--- config.mk ---
export PLATFORM = ihp-sg13g2
export DESIGN_NAME = seat_status_reader_flat
export DESIGN_NICKNAME = d
export VERILOG_FILES = /design/src/rtl/seat_pkg.sv /design/src/rtl/seat_status_reader_if.sv /design/src/rtl/seat_remain_calc.sv /design/src/rtl/seat_status_reader.sv /design/src/flat_wrapper.sv
export SDC_FILE = /design/constraint.sdc
export NUM_CORES = 1
export LEC_CHECK = 0
export ABC_AREA = 1
export BUFFER_PORTS_ARGS = -buffer_cell sg13g2_buf_1
export CAP_MARGIN = 20
export CELL_PAD_IN_SITES_DETAIL_PLACEMENT = 0
export CELL_PAD_IN_SITES_GLOBAL_PLACEMENT = 1
export CORE_AREA = 20 20 195 198
export CTS_CLUSTER_SIZE = 8
export DETAILED_ROUTE_END_ITERATION = 6
export DIE_AREA = 0 0 215 218
export PLACE_DENSITY_LB_ADDON = 0.1
export SYNTH_ARGS = -nofsm -noshare
export SYNTH_HDL_FRONTEND = slang
export SYNTH_SLANG_ARGS = --single-unit
export TNS_END_PERCENT = 100
--- constraint.sdc ---
create_clock -name clk_rd -period 4.4 [get_ports clk_rd]
set_clock_uncertainty 0.15 [all_clocks]
set_input_delay 0.66 -clock clk_rd [delete_from_list [all_inputs] [get_ports clk_rd]]
set_output_delay 0.66 -clock clk_rd [all_outputs]
set_load 0.005 [all_outputs]
--- src/rtl/seat_pkg.sv ---
// Shared types and sizing for the seat-table read responder.
package seat_pkg;

    localparam int unsigned N_SEATS = 32;
    localparam int unsigned IDX_W   = 5;
    localparam int unsigned SNO_W   = 32;
    localparam int unsigned TIME_W  = 11;
    localparam int unsigned CNT_W   = 6;

    typedef enum logic [1:0] {
        ST_FREE     = 2'd0,
        ST_OCCUPIED = 2'd1,
        ST_HOLD     = 2'd2,
        ST_BANNED   = 2'd3
    } seat_state_e;

    typedef enum logic [1:0] {
        OP_SINGLE = 2'd0,
        OP_SCAN   = 2'd1,
        OP_FIND   = 2'd2,
        OP_RSVD   = 2'd3
    } rd_op_e;

    typedef enum logic [1:0] {
        S_IDLE = 2'd0,
        S_RD   = 2'd1,
        S_WAIT = 2'd2,
        S_EMIT = 2'd3
    } rd_fsm_e;

    typedef struct packed {
        logic [IDX_W-1:0]  seat;
        seat_state_e       state;
        logic [SNO_W-1:0]  sno;
        logic [TIME_W-1:0] remain;
        logic              found;
        logic              last;
    } rsp_payload_t;

endpackage

--- src/rtl/seat_status_reader_if.sv ---
// Request/response handshake bundle between a kiosk/display client and the reader.
interface seat_status_reader_if;
    import seat_pkg::*;

    logic              req_valid;
    logic              req_ready;
    logic [1:0]        req_op;
    logic [IDX_W-1:0]  req_seat;
    logic [SNO_W-1:0]  req_student;

    logic              rsp_valid;
    logic              rsp_ready;
    logic [IDX_W-1:0]  rsp_seat;
    logic [1:0]        rsp_state;
    logic [SNO_W-1:0]  rsp_sno;
    logic [TIME_W-1:0] rsp_remain;
    logic              rsp_found;
    logic              rsp_last;

    modport master (
        output req_valid, req_op, req_seat, req_student, rsp_ready,
        input  req_ready, rsp_valid, rsp_seat, rsp_state, rsp_sno,
               rsp_remain, rsp_found, rsp_last
    );

    modport slave (
        input  req_valid, req_op, req_seat, req_student, rsp_ready,
        output req_ready, rsp_valid, rsp_seat, rsp_state, rsp_sno,
               rsp_remain, rsp_found, rsp_last
    );

endinterface

--- src/rtl/seat_remain_calc.sv ---
// Minutes left before auto-return; only occupied seats have a nonzero remainder.
module seat_remain_calc
    import seat_pkg::*;
(
    input  seat_state_e       state,
    input  logic [TIME_W-1:0] seat_time,
    input  logic [TIME_W-1:0] t_now,
    input  logic [TIME_W-1:0] limit,
    output logic [TIME_W-1:0] remain_c
);

    logic [TIME_W-1:0] elapsed;

    // Subtraction wraps across midnight by construction of the width.
    always_comb begin
        elapsed  = t_now - seat_time;
        remain_c = '0;
        if (state == ST_OCCUPIED && elapsed < limit) begin
            remain_c = limit - elapsed;
        end
    end

endmodule

--- src/rtl/seat_status_reader.sv ---
// Read-only responder for the seat table: single-seat, full-scan and find-by-student queries.
module seat_status_reader
    import seat_pkg::*;
(
    input  logic                clk_rd,
    input  logic                rst_n_rd,
    seat_status_reader_if.slave bus,
    input  logic [TIME_W-1:0]   time_now,
    input  logic [TIME_W-1:0]   limit_time,
    output logic                tbl_en,
    output logic [IDX_W-1:0]    tbl_addr,
    input  logic [1:0]          tbl_state,
    input  logic [SNO_W-1:0]    tbl_sno,
    input  logic [TIME_W-1:0]   tbl_time,
    output logic [CNT_W-1:0]    free_cnt
);

    rd_fsm_e           state_q, state_d;
    rd_op_e            op_q, op_d;
    logic [SNO_W-1:0]  stu_q, stu_d;
    logic [TIME_W-1:0] now_q, now_d;
    logic [TIME_W-1:0] lim_q, lim_d;
    logic [IDX_W-1:0]  idx_q, idx_d;
    logic              skip_q, skip_d;
    logic [CNT_W-1:0]  cnt_q, cnt_d;
    logic [CNT_W-1:0]  free_q, free_d;
    rsp_payload_t      rsp_q, rsp_d;
    logic              rsp_valid_q, rsp_valid_d;
    logic              req_ready_q, req_ready_d;
    logic              tbl_en_q, tbl_en_d;
    logic [IDX_W-1:0]  tbl_addr_q, tbl_addr_d;

    logic [TIME_W-1:0] remain_c;
    logic              last_idx_c;
    rsp_payload_t      hit_c, miss_c;

    seat_remain_calc u_remain (
        .state     (seat_state_e'(tbl_state)),
        .seat_time (tbl_time),
        .t_now     (now_q),
        .limit     (lim_q),
        .remain_c  (remain_c)
    );

    assign last_idx_c = (idx_q == IDX_W'(N_SEATS - 1));

    always_comb begin
        hit_c        = '0;
        hit_c.seat   = idx_q;
        hit_c.state  = seat_state_e'(tbl_state);
        hit_c.sno    = tbl_sno;
        hit_c.remain = remain_c;
        hit_c.found  = 1'b1;
        hit_c.last   = 1'b1;
        miss_c       = '0;
        miss_c.last  = 1'b1;
    end

    // Next-state and next-output logic.
    always_comb begin
        state_d     = state_q;
        op_d        = op_q;
        stu_d       = stu_q;
        now_d       = now_q;
        lim_d       = lim_q;
        idx_d       = idx_q;
        skip_d      = skip_q;
        cnt_d       = cnt_q;
        free_d      = free_q;
        rsp_d       = rsp_q;
        rsp_valid_d = rsp_valid_q;
        req_ready_d = req_ready_q;
        tbl_en_d    = 1'b0;
        tbl_addr_d  = tbl_addr_q;

        case (state_q)
            S_IDLE: begin
                if (bus.req_valid) begin
                    op_d        = rd_op_e'(bus.req_op);
                    stu_d       = bus.req_student;
                    now_d       = time_now;
                    lim_d       = limit_time;
                    cnt_d       = '0;
                    req_ready_d = 1'b0;
                    idx_d       = '0;
                    skip_d      = 1'b0;
                    case (rd_op_e'(bus.req_op))
                        OP_SINGLE: idx_d  = bus.req_seat;
                        OP_SCAN:   idx_d  = '0;
                        OP_FIND:   skip_d = (bus.req_student == '0);
                        default:   skip_d = 1'b1;
                    endcase
                    // Degenerate requests pass through WAIT without a table access.
                    if (skip_d) begin
                        state_d = S_WAIT;
                    end else begin
                        state_d    = S_RD;
                        tbl_en_d   = 1'b1;
                        tbl_addr_d = idx_d;
                    end
                end
            end
            S_RD: begin
                state_d = S_WAIT;
            end
            S_WAIT: begin
                if (skip_q) begin
                    rsp_d       = miss_c;
                    rsp_valid_d = 1'b1;
                    state_d     = S_EMIT;
                end else if (op_q == OP_FIND && tbl_sno != stu_q) begin
                    if (last_idx_c) begin
                        rsp_d       = miss_c;
                        rsp_valid_d = 1'b1;
                        state_d     = S_EMIT;
                    end else begin
                        idx_d      = idx_q + IDX_W'(1);
                        tbl_en_d   = 1'b1;
                        tbl_addr_d = idx_d;
                        state_d    = S_RD;
                    end
                end else begin
                    rsp_d      = hit_c;
                    rsp_d.last = (op_q != OP_SCAN) || last_idx_c;
                    if (op_q == OP_SCAN && seat_state_e'(tbl_state) == ST_FREE) begin
                        cnt_d = cnt_q + CNT_W'(1);
                    end
                    rsp_valid_d = 1'b1;
                    state_d     = S_EMIT;
                end
            end
            S_EMIT: begin
                if (bus.rsp_ready) begin
                    rsp_valid_d = 1'b0;
                    if (rsp_q.last) begin
                        req_ready_d = 1'b1;
                        state_d     = S_IDLE;
                        if (op_q == OP_SCAN) begin
                            free_d = cnt_q;
                        end
                    end else begin
                        idx_d      = idx_q + IDX_W'(1);
                        tbl_en_d   = 1'b1;
                        tbl_addr_d = idx_d;
                        state_d    = S_RD;
                    end
                end
            end
            default: begin
                state_d = S_IDLE;
            end
        endcase
    end

    // State and output registers.
    always_ff @(posedge clk_rd or negedge rst_n_rd) begin
        if (!rst_n_rd) begin
            state_q     <= S_IDLE;
            op_q        <= OP_SINGLE;
            stu_q       <= '0;
            now_q       <= '0;
            lim_q       <= '0;
            idx_q       <= '0;
            skip_q      <= 1'b0;
            cnt_q       <= '0;
            free_q      <= '0;
            rsp_q       <= '0;
            rsp_valid_q <= 1'b0;
            req_ready_q <= 1'b1;
            tbl_en_q    <= 1'b0;
            tbl_addr_q  <= '0;
        end else begin
            state_q     <= state_d;
            op_q        <= op_d;
            stu_q       <= stu_d;
            now_q       <= now_d;
            lim_q       <= lim_d;
            idx_q       <= idx_d;
            skip_q      <= skip_d;
            cnt_q       <= cnt_d;
            free_q      <= free_d;
            rsp_q       <= rsp_d;
            rsp_valid_q <= rsp_valid_d;
            req_ready_q <= req_ready_d;
            tbl_en_q    <= tbl_en_d;
            tbl_addr_q  <= tbl_addr_d;
        end
    end

    assign bus.req_ready  = req_ready_q;
    assign bus.rsp_valid  = rsp_valid_q;
    assign bus.rsp_seat   = rsp_q.seat;
    assign bus.rsp_state  = rsp_q.state;
    assign bus.rsp_sno    = rsp_q.sno;
    assign bus.rsp_remain = rsp_q.remain;
    assign bus.rsp_found  = rsp_q.found;
    assign bus.rsp_last   = rsp_q.last;
    assign tbl_en         = tbl_en_q;
    assign tbl_addr       = tbl_addr_q;
    assign free_cnt       = free_q;

endmodule

--- src/flat_wrapper.sv ---
// flat-port wrapper written by rule: the top's interface ports become plain ports
module seat_status_reader_flat import seat_pkg::*;
  (clk_rd, rst_n_rd, time_now, limit_time, tbl_en, tbl_addr, tbl_state, tbl_sno, tbl_time, free_cnt, bus_req_valid, bus_req_op, bus_req_seat, bus_req_student, bus_rsp_ready, bus_req_ready, bus_rsp_valid, bus_rsp_seat, bus_rsp_state, bus_rsp_sno, bus_rsp_remain, bus_rsp_found, bus_rsp_last);
  seat_status_reader_if bus_i ();
  input  logic clk_rd;
  input  logic rst_n_rd;
  input  logic [TIME_W-1:0] time_now;
  input  logic [TIME_W-1:0] limit_time;
  output logic tbl_en;
  output logic [IDX_W-1:0] tbl_addr;
  input  logic [1:0] tbl_state;
  input  logic [SNO_W-1:0] tbl_sno;
  input  logic [TIME_W-1:0] tbl_time;
  output logic [CNT_W-1:0] free_cnt;
  input wire logic [$bits(bus_i.req_valid)-1:0] bus_req_valid;
  input wire logic [$bits(bus_i.req_op)-1:0] bus_req_op;
  input wire logic [$bits(bus_i.req_seat)-1:0] bus_req_seat;
  input wire logic [$bits(bus_i.req_student)-1:0] bus_req_student;
  input wire logic [$bits(bus_i.rsp_ready)-1:0] bus_rsp_ready;
  output wire logic [$bits(bus_i.req_ready)-1:0] bus_req_ready;
  output wire logic [$bits(bus_i.rsp_valid)-1:0] bus_rsp_valid;
  output wire logic [$bits(bus_i.rsp_seat)-1:0] bus_rsp_seat;
  output wire logic [$bits(bus_i.rsp_state)-1:0] bus_rsp_state;
  output wire logic [$bits(bus_i.rsp_sno)-1:0] bus_rsp_sno;
  output wire logic [$bits(bus_i.rsp_remain)-1:0] bus_rsp_remain;
  output wire logic [$bits(bus_i.rsp_found)-1:0] bus_rsp_found;
  output wire logic [$bits(bus_i.rsp_last)-1:0] bus_rsp_last;
  assign bus_i.req_valid = bus_req_valid;
  assign bus_i.req_op = bus_req_op;
  assign bus_i.req_seat = bus_req_seat;
  assign bus_i.req_student = bus_req_student;
  assign bus_i.rsp_ready = bus_rsp_ready;
  assign bus_req_ready = bus_i.req_ready;
  assign bus_rsp_valid = bus_i.rsp_valid;
  assign bus_rsp_seat = bus_i.rsp_seat;
  assign bus_rsp_state = bus_i.rsp_state;
  assign bus_rsp_sno = bus_i.rsp_sno;
  assign bus_rsp_remain = bus_i.rsp_remain;
  assign bus_rsp_found = bus_i.rsp_found;
  assign bus_rsp_last = bus_i.rsp_last;
  seat_status_reader u_core (.clk_rd(clk_rd), .rst_n_rd(rst_n_rd), .bus(bus_i), .time_now(time_now), .limit_time(limit_time), .tbl_en(tbl_en), .tbl_addr(tbl_addr), .tbl_state(tbl_state), .tbl_sno(tbl_sno), .tbl_time(tbl_time), .free_cnt(free_cnt));
endmodule
==> impl.org, run 1 <==
** Critical path
- Data required time at the worst endpoint :: 4.49 ns
- The critical path is of the primary input to flop type.
- STA classifies the critical path endpoint as a flop.
- Startpoint type of the worst setup path :: primary input
- Of all nets on the critical path, the largest fanout is 8.
- FF-to-FF setup slack :: around 2.1 ns
- Crit path DAT :: between 2 and 3 ns

** Yosys
- Counting every instance in the synthesized netlist gives approximately 740.
- Average footprint of a synthesized cell :: between 15 and 20 sq um
- In the synthesized netlist the dominant register cell turns out to be sg13g2_dfrbpq_1.
- Ranked by instance count, the synthesized netlist is headed by sg13g2_dfrbpq_1 (136), sg13g2_nand2_1 (130), sg13g2_inv_1 (93).
- The number of nets handed over by synthesis was ~850.
- Most frequently used cell type in the post-synthesis netlist :: sg13g2_dfrbpq_1
- For this run, the number of Yosys warnings is 1.
- Top-area cell type share of the netlist area :: between 50% and 60%
- The biggest area contributor in the post-synthesis netlist is sg13g2_dfrbpq_1.
- Mapped Area :: 12360 sq um
- Library cells used by synthesis :: 31
- Share of the yosys chip area belonging to registers :: between 50% and 60%
- Cell types occupying the most area after synthesis :: sg13g2_dfrbpq_1 (54%), sg13g2_nand2_1 (7.6%), sg13g2_mux2_1 (6.3%), sg13g2_o21ai_1 (5.9%), sg13g2_inv_1 (4.1%)
- Register bit count reported by yosys :: 136

** Run
- Across the run, the number of max-cap violations was 0.

** Clocking
- Later-pin clock latency in the skew report :: 0.37 ns
- Root buffer cell :: sg13g2_buf_8
- Count of H-tree levels built during CTS :: 5
- TritonCTS clock tree :: built
- The tree built by TritonCTS fans out to about 140 sinks.
- Clock-pin slew on the worst setup and hold paths :: roughly 0.02 ns
- Number of resized instances in the post-cts repair step :: 0
- In this run the post-CTS setup repair buffer count came out at 0.
- Clock buffer count from CTS :: a little under 50
- Number of buffers inserted for hold repair after clock tree synthesis :: 0
- No sink is reached through more buffers than the 3 on the longest clock path.

** Pwr
- Power per unit of standard cell area :: between 300 and 400 nW/um^2
- The design draws 0.005704 W.
- Sequential cells account for between 40% and 50% of the total power.
- Net switching is around a quarter of the power.
- In this run the power spent charging and discharging nets is ~0.0015 W.
- Combinational Power Share :: between 20% and 30%
- Leak Pwr :: approximately 1000 nW
- Part of the total power dissipated in the clock network :: around 27%
- Maximum vdd drop :: 5.902 mV
- Total internal power :: 0.004180 W

** GRT
- Via count of the first global-routing pass :: approximately 6100
- The first global-routing pass estimated between 40000 and 50000 um of wire.
- Entering global routing, the biggest net connects 17 pins.
- The number of antenna violations at the first check in global routing is 0.
- In the global route stage, overall resource usage came out at 7.918%.
- Global routing finished with a remaining overflow of 0.

** STA
- Total Negative Setup Slacks :: 0 ns
- The max-slew violation count was 0.
- Based on the critical path, the design can be clocked at up to about 400 MHz.
- The hold violation total from the final report was 0.
- The worst path uses 57.07% of the clock period.
- Final setup vio count :: 0
- For the pin with the worst max-slew slack, the measured transition is ~0.33 ns.
- The number of max-fanout violations in the final report was 1.
- Worst slew margin relative to its limit :: 86.92%
- Post-route minimum period :: approximately 2.5 ns
- Worst setup margin :: 1.889 ns
- RSZ-0062 raised after global routing :: no

** Min path
- Class of the tightest hold or removal check :: flop to flop

** Floorplan
- For this floorplan the total number of well-tap instances is 0.
- Placement row count :: 46
- The initial utilization of the core area, before any placement, comes to approximately two fifths.
- Die boundary height :: approximately 220 um
- X dimension of the die :: about 220 um
- CORE AREA :: roughly 30000 sq um
- around 180 I/O pins were placed.
- The floorplan step defined a die boundary enclosing ~47000 sq um.

** Cells and area
- Share of post-route cells with drive strength above 1 :: under 10%
- Fill cell total of the finished layout :: between 1500 and 2000
- At the end of the flow, the number of nets in the layout was approximately 1100.
- From synthesis to final layout, the design area changed by 24.19%.
- # diodes :: 0

** Placement
- At the end of routability-driven placement, the weighted congestion stood at 0.5928.
- Dpl ws :: around 1.5 ns
- The HPWL after detailed placement is 22530 um.
- Buffers placed on the I/O ports in this run total roughly 180.

** Route
- Routed Metal3 length :: 12660 um
- First-pass iteration count of the detailed router :: 4
- After detailed routing, the average wire length per cell comes to 27.31 um.
- For this block, wires on Metal2 add up to 14340 um.
- Antenna-violating nets left :: 0
- Post-route DRC violation count :: 0
- Vias after detailed routing :: about 5600
- Sum of Metal4 wire segment lengths after detailed routing :: around 420 um
- After detailed routing, no signal wire sits above Metal4.
- Number of DRC markers after the initial detailed-route iteration :: 173
- Summed over all layers, the routed wires come to between 20000 and 30000 um.
- Using the TritonRoute via totals, the vias-per-cell ratio works out to between 5 and 6.

** Run status
- Run status :: complete, but fails checks
- The final reports fail on max-fanout violations.
## worst max-delay path: stages
cell and delay, ns:
sg13g2_buf_1 0.09, sg13g2_inv_4 0.03, sg13g2_nor2_2 0.04, sg13g2_o21ai_1 0.16
sg13g2_nand2_2 0.09, sg13g2_nand2_2 0.04, sg13g2_nand2_2 0.06, sg13g2_nand2_2 0.05
sg13g2_nand3_1 0.09, sg13g2_nand2_2 0.06, sg13g2_xnor2_1 0.12, sg13g2_xor2_1 0.22
sg13g2_nand2_2 0.09, sg13g2_nand3_1 0.07, sg13g2_nand3b_1 0.13, sg13g2_nand2_2 0.06
sg13g2_a21oi_2 0.06, sg13g2_nor2_2 0.10, sg13g2_buf_1 0.26, sg13g2_nand2_2 0.09
sg13g2_nand2_2 0.04
## metal layers
layer | up-vias | global-route usage [%]
Metal1 | 3027 | -
Metal2 | 2569 | 19.13
Metal3 | 52 | 12.99
Metal4 | 0 | 0.1303
Metal5 | - | 0
## placed cells by master (no fill, tap or decap)
master | synthesis | layout
sg13g2_nand2b_1 | 10 | 10
sg13g2_nor3_1 | 11 | 11
sg13g2_inv_2 | 1 | 1
sg13g2_mux2_1 | 43 | 43
sg13g2_nor3_2 | 1 | 1
sg13g2_buf_16 | 0 | 16
sg13g2_buf_8 | 1 | 33
sg13g2_nand2b_2 | 1 | 1
sg13g2_or2_1 | 1 | 1
sg13g2_nand3b_1 | 2 | 2
sg13g2_a21o_1 | 2 | 2
sg13g2_inv_4 | 1 | 1
sg13g2_inv_1 | 93 | 101
sg13g2_nand2_1 | 130 | 130
sg13g2_nand4_1 | 4 | 4
sg13g2_a21oi_2 | 1 | 1
sg13g2_nand3_1 | 33 | 33
sg13g2_and2_2 | 1 | 1
sg13g2_dfrbpq_1 | 136 | 136
sg13g2_xor2_1 | 30 | 30
sg13g2_nand2_2 | 36 | 36
sg13g2_nor2_2 | 2 | 2
sg13g2_nor2b_1 | 6 | 6
sg13g2_a21oi_1 | 25 | 25
sg13g2_o21ai_1 | 81 | 81
sg13g2_nor4_1 | 12 | 12
sg13g2_xnor2_1 | 24 | 24
sg13g2_nor2_1 | 30 | 30
sg13g2_buf_1 | 21 | 227
sg13g2_and3_1 | 1 | 1
sg13g2_a22oi_1 | 2 | 2
## flip-flops by register name, indices dropped and copies added (netlist names), 6 cells and up
| name | cells |
|---|---|
| u_core.now_q | 11 |
| u_core.free_cnt | 6 |
| u_core.cnt_q | 6 |
| u_core.lim_q | 11 |
| u_core.stu_q | 32 |
| u_core.bus.rsp_remain | 11 |
| u_core.bus.rsp_sno | 32 |
## cell families after synthesis
logic type	share of synthesized area, %
AO/OA/AOI/OAI	8.278
XOR/XNOR	6.341
buffers and inverters	5.901
flip-flops	53.90
multiplexers	6.312
AND/OR/NAND/NOR	19.27
## final cells by class
type | count | area, sq um | share of cell area, %
Clock buffer | 49 | 1504 | 9.798
Clock inverter | 8 | 43.55 | 0.2837
Inverter | 95 | 524.4 | 3.416
Multi-Input combinational cell | 489 | 4970 | 32.37
Sequential cell | 136 | 6662 | 43.40
Timing Repair Buffer | 227 | 1647 | 10.73
## power by group through the flow
stage / registers (W) / clock network [W] / logic (W)
after floorplan: 0.00259 / 0 / 0.00111
after global placement: 0.00264 / 0 / 0.00154
after detailed placement: 0.00265 / 0 / 0.00155
after CTS: 0.00264 / 0.00155 / 0.00157
after global routing: 0.00268 / 0.00161 / 0.00175
final: 0.00263 / 0.00153 / 0.00154
## per-stage QoR
stage	cells	hold slack, ns	area (sq um)	utilization, %
2_1_floorplan	744	0.1093	12360	-
3_3_place_gp	947	0.1274	13800	45.44
3_5_place_dp	947	0.1285	13800	45.44
4_1_cts	1004	0.1355	15350	50.53
5_1_grt	1004	0.1491	15350	50.53
6_report	1004	0.1328	15350	50.53
## final timing paths
| path | startpoint | end | cells after the start |
|---|---|---|---|
| worst min-delay path | u_core.cnt_q[5]$_DFFE_PN0P_ | u_core.cnt_q[5]$_DFFE_PN0P_ | 1 |
| min in group asynchronous | rst_n_rd | u_core.stu_q[23]$_DFFE_PN0P_ | 2 |
| max in group asynchronous | rst_n_rd | u_core.now_q[8]$_DFFE_PN0P_ | 4 |
| worst min register to register | u_core.cnt_q[5]$_DFFE_PN0P_ | u_core.cnt_q[5]$_DFFE_PN0P_ | 1 |
| worst max-delay path | tbl_time[0] | u_core.bus.rsp_remain[7]$_DFFE_PN0P_ | 21 |
| worst max register to register | u_core.now_q[0]$_DFFE_PN0P_ | u_core.bus.rsp_remain[7]$_DFFE_PN0P_ | 19 |
(Power assumes the default switching activity.)
==> inputs of run 2 (changes only) <==
==> constraint.sdc (replaced) <==
create_clock -name clk_rd -period 2.5 [get_ports clk_rd]
set_clock_uncertainty 0.15 [all_clocks]
set_input_delay 0.375 -clock clk_rd [delete_from_list [all_inputs] [get_ports clk_rd]]
set_output_delay 0.375 -clock clk_rd [all_outputs]
set_load 0.005 [all_outputs]
==> impl.org, run 2 (synthesized netlist as in run 1, its figures left out) <==
** Critical path
- The cell family contributing the most delay on the critical path is simple AND/OR/NAND/NOR gates.
- Slowest stage cell on the critical path :: sg13g2_dfrbpq_1
- The worst setup path is captured at a flop.
- Most used cell, CP :: sg13g2_nand2_2
- The critical path starts at u_core.now_q[0]$_DFFE_PN0P_.
- Crit path cell chain :: nor2_2, o21ai_1, nand2_2, nand2_2, nand2_2, nand2_2, nand3_1, nand2_2, nand2_2, o21ai_1, nand2_1, nand2_1, nand2_1, nand2b_2, nand3_1, and2_2, nand3_1, nand2_1, nor2_2, buf_8, nand2_2, nand2_2
- Longest individual stage delay on the worst path :: 0.22 ns
- Startpoint type of the worst setup path :: flop
- In this run the critical register-to-register path is launched from u_core.now_q[0]$_DFFE_PN0P_.
- The number of buffers and inverters on the critical path is 1.
- Data required time at the worst endpoint :: approximately 2.6 ns
- Data arrives at the worst endpoint at ~2.3 ns.
- Worst setup path class :: flop to flop
- Of all nets on the critical path, the largest fanout is 8.

** Route
- The pre-antenna-repair detailed-routing pass consisted of 4 iterations.
- Using the TritonRoute via totals, the vias-per-cell ratio works out to between 5 and 6.
- In the routed design, unresolved DRC markers number 0.
- Number of DRC markers after the initial detailed-route iteration :: roughly 170
- Detailed routing inserted a total of 5671 vias.
- Dividing the detail-routed wire length by the instance count gives roughly 28 um.
- Wire length reported by the detailed router :: ~28000 um
- The detail route stage leaves a number of antenna-violating nets equal to 0.

** Pwr
- Power per unit of standard cell area :: 651.4 nW/um^2
- Total internal power :: 0.007411 W
- Sequential share of power :: 45.7%
- The analysis attributes to cell leakage a power of 1021 nW.
- Net switching is 26.86% of the power.
- Per report_power, the combinational group accounts for 27.5% of the total.
- Across the VDD grid, the largest voltage drop is between 9 and 10 mV.
- Part of the total power dissipated in the clock network :: a little over a quarter
- For this design the total switching power over the nets is between 0.002 and 0.003 W.

** GRT
- Via count of the first global-routing pass :: 6286
- Wire length of the first global-routing pass :: between 40000 and 50000 um
- Remaining global-route overflow :: 0
- Overall global routing resource usage :: 8.145%
- Entering global routing, the biggest net connects 17 pins.
- The number of antenna violations at the first check in global routing came to 0.

** Clocking
- Root buffer cell :: sg13g2_buf_8
- Post-CTS setup buffer count :: 0
- CTS sink count :: between 100 and 150
- Clock-pin slew on the worst setup and hold paths :: around 0.030 ns
- The H-tree was split into 5 levels.
- TritonCTS built the clock tree.
- The later pin in the worst-skew pair is clocked with a latency of approximately 0.37 ns.
- Clock tree synthesis inserted a total of about 50 buffers.
- Maximum root-to-sink buffer count :: 3

** Cells and area
- Measured on the finished design, the core utilization comes to 51.21%.
- Excluding fillers, the count of instances in the completed layout stands at a little over 1000.
- Most common library cell in the layout ignoring fill and taps :: sg13g2_buf_1
- Growth of design area from synthesis to finish :: 25.86%
- # diodes :: 0
- Number of nets in the final layout :: around 1100
- The top cell types in the final layout, fill and taps aside, are sg13g2_buf_1 (230), sg13g2_dfrbpq_1 (136), sg13g2_nand2_1 (130).
- Fin area :: approximately 16000 sq um
- Of the cells placed in the final design, the portion with a size suffix greater than 1 is about a tenth.

** STA
- Final setup vio count :: 0
- The hold violation total from the final report was 0.
- Worst Tran Pin Value :: around 0.32 ns
- Pins over their fanout limit :: 1
- Tcrit/Tclk final :: 86.79%
- Total Negative Setup Slacks :: 0 ns
- The worst path needs ~2.2 ns of the cycle, external delays included.
- Timing-limited maximum frequency :: between 400 and 500 MHz
- RSZ-0062 raised after global routing :: no
- Count of pins over their slew limit :: 0
- Worst slew margin relative to its limit :: approximately 87%

** Floorplan
- X dimension of the die :: 215 um
- Row generation in the floorplan step produced 46 rows.
- The flow inserted 0 tap cells.
- Count of boundary I/O pins :: 176
- CORE AREA :: around 30000 sq um
- The initial utilization of the core area, before any placement, comes to 40.69%.
- Die boundary height :: around 220 um
- The die covers approximately 47000 sq um.

** Run status
- Violated checks :: max-fanout violations
- Run status :: complete, but fails checks

** Min path
- The worst hold path begins at limit_time[5].
- Class of the tightest hold or removal check :: primary input to flop

** Placement
- Summing all placed instances gives a cell area of 13960 sq um.
- After detailed placement, the design holds a cell count of ~960.
- Final weighted congestion in routability-driven placement :: 0.5865
- After legalization and detailed placement, the total HPWL measured approximately 23000 um.
- Buffers placed on the I/O ports in this run total 175.

** Run
- Number of max-cap violations :: 0
## run 2: cell count changes in the layout (fill, tap and decap cells not counted)
| cell | previous run | this run |
|---|---|---|
| sg13g2_buf_8 | 33 | 34 |
| sg13g2_buf_4 | 0 | 4 |
| sg13g2_dlygate4sd3_1 | 0 | 3 |
| sg13g2_buf_2 | 0 | 6 |
| sg13g2_buf_1 | 227 | 230 |
## run 2: final cells by class
class | count | area (sq um)
clock buffers | 49 | 1504
clock inverters | 8 | 43.55
fillers | 1753 | 14820
flip-flops and latches | 136 | 6662
inverters | 95 | 524.4
repair buffers | 244 | 1854
multi-input cells | 489 | 4970
## run 2: per-stage QoR
| stage | hold WS [ns] | power, W | setup WS, ns |
|---|---|---|---|
| 2_1_floorplan | 0.1093 | 0.006516 | 0.4228 |
| 3_3_place_gp | 0.1285 | 0.007436 | 0.06324 |
| 3_5_place_dp | 0.1305 | 0.007476 | -0.001267 |
| 4_1_cts | 0.001767 | 0.01023 | 0.2663 |
| 5_1_grt | 0.003485 | 0.01073 | 0.07104 |
| 6_report | 0.02073 | 0.01013 | 0.3302 |
## run 2: path summary, 6_finish.rpt
path,end,slack [ns],depth (start not counted)
min,u_core.lim_q[5]$_DFFE_PN0P_,0.02,3
max reg2reg,u_core.bus.rsp_remain[3]$_DFFE_PN0P_,0.33,22
max in group asynchronous,u_core.bus.rsp_sno[13]$_DFFE_PN0P_,1.36,4
min in group asynchronous,u_core.bus.rsp_sno[14]$_DFFE_PN0P_,0.31,2
max,u_core.bus.rsp_remain[3]$_DFFE_PN0P_,0.33,22
min reg2reg,u_core.free_cnt[4]$_DFFE_PN0P_,0.14,2
## run 2: power groups by stage
| stage | Sequential (W) | Combinational (W) | Clock (W) |
|---|---|---|---|
| after CTS | 0.00464 | 0.00284 | 0.00274 |
| after global placement | 0.00465 | 0.00279 | 0 |
| final | 0.00463 | 0.00279 | 0.00272 |
| after detailed placement | 0.00466 | 0.00282 | 0 |
| after floorplan | 0.00456 | 0.00196 | 0 |
| after global routing | 0.00471 | 0.00316 | 0.00286 |
## run 2: per-layer routing
metal	up-vias	wire length, um	GRT usage (%)
Metal1	3064	-	-
Metal2	2548	14940	19.48
Metal3	59	12990	13.62
Metal4	0	213	0
Metal5	-	0	0
## run 2: worst register-to-register path: stages (launching register included)
cell and delay [ns]:
sg13g2_dfrbpq_1 0.22, sg13g2_nor2_2 0.07, sg13g2_o21ai_1 0.17, sg13g2_nand2_2 0.09, sg13g2_nand2_2 0.04, sg13g2_nand2_2 0.06
sg13g2_nand2_2 0.06, sg13g2_nand3_1 0.09, sg13g2_nand2_2 0.06, sg13g2_nand2_2 0.05, sg13g2_o21ai_1 0.07, sg13g2_nand2_1 0.08
sg13g2_nand2_1 0.05, sg13g2_nand2_1 0.06, sg13g2_nand2b_2 0.04, sg13g2_nand3_1 0.11, sg13g2_and2_2 0.14, sg13g2_nand3_1 0.04
sg13g2_nand2_1 0.06, sg13g2_nor2_2 0.13, sg13g2_buf_8 0.13, sg13g2_nand2_2 0.05, sg13g2_nand2_2 0.03
## run 2: repair_timing
action,in CTS,in global routing
resized for setup,0,0
hold endpoints to repair,2,1
hold buffers,2,1
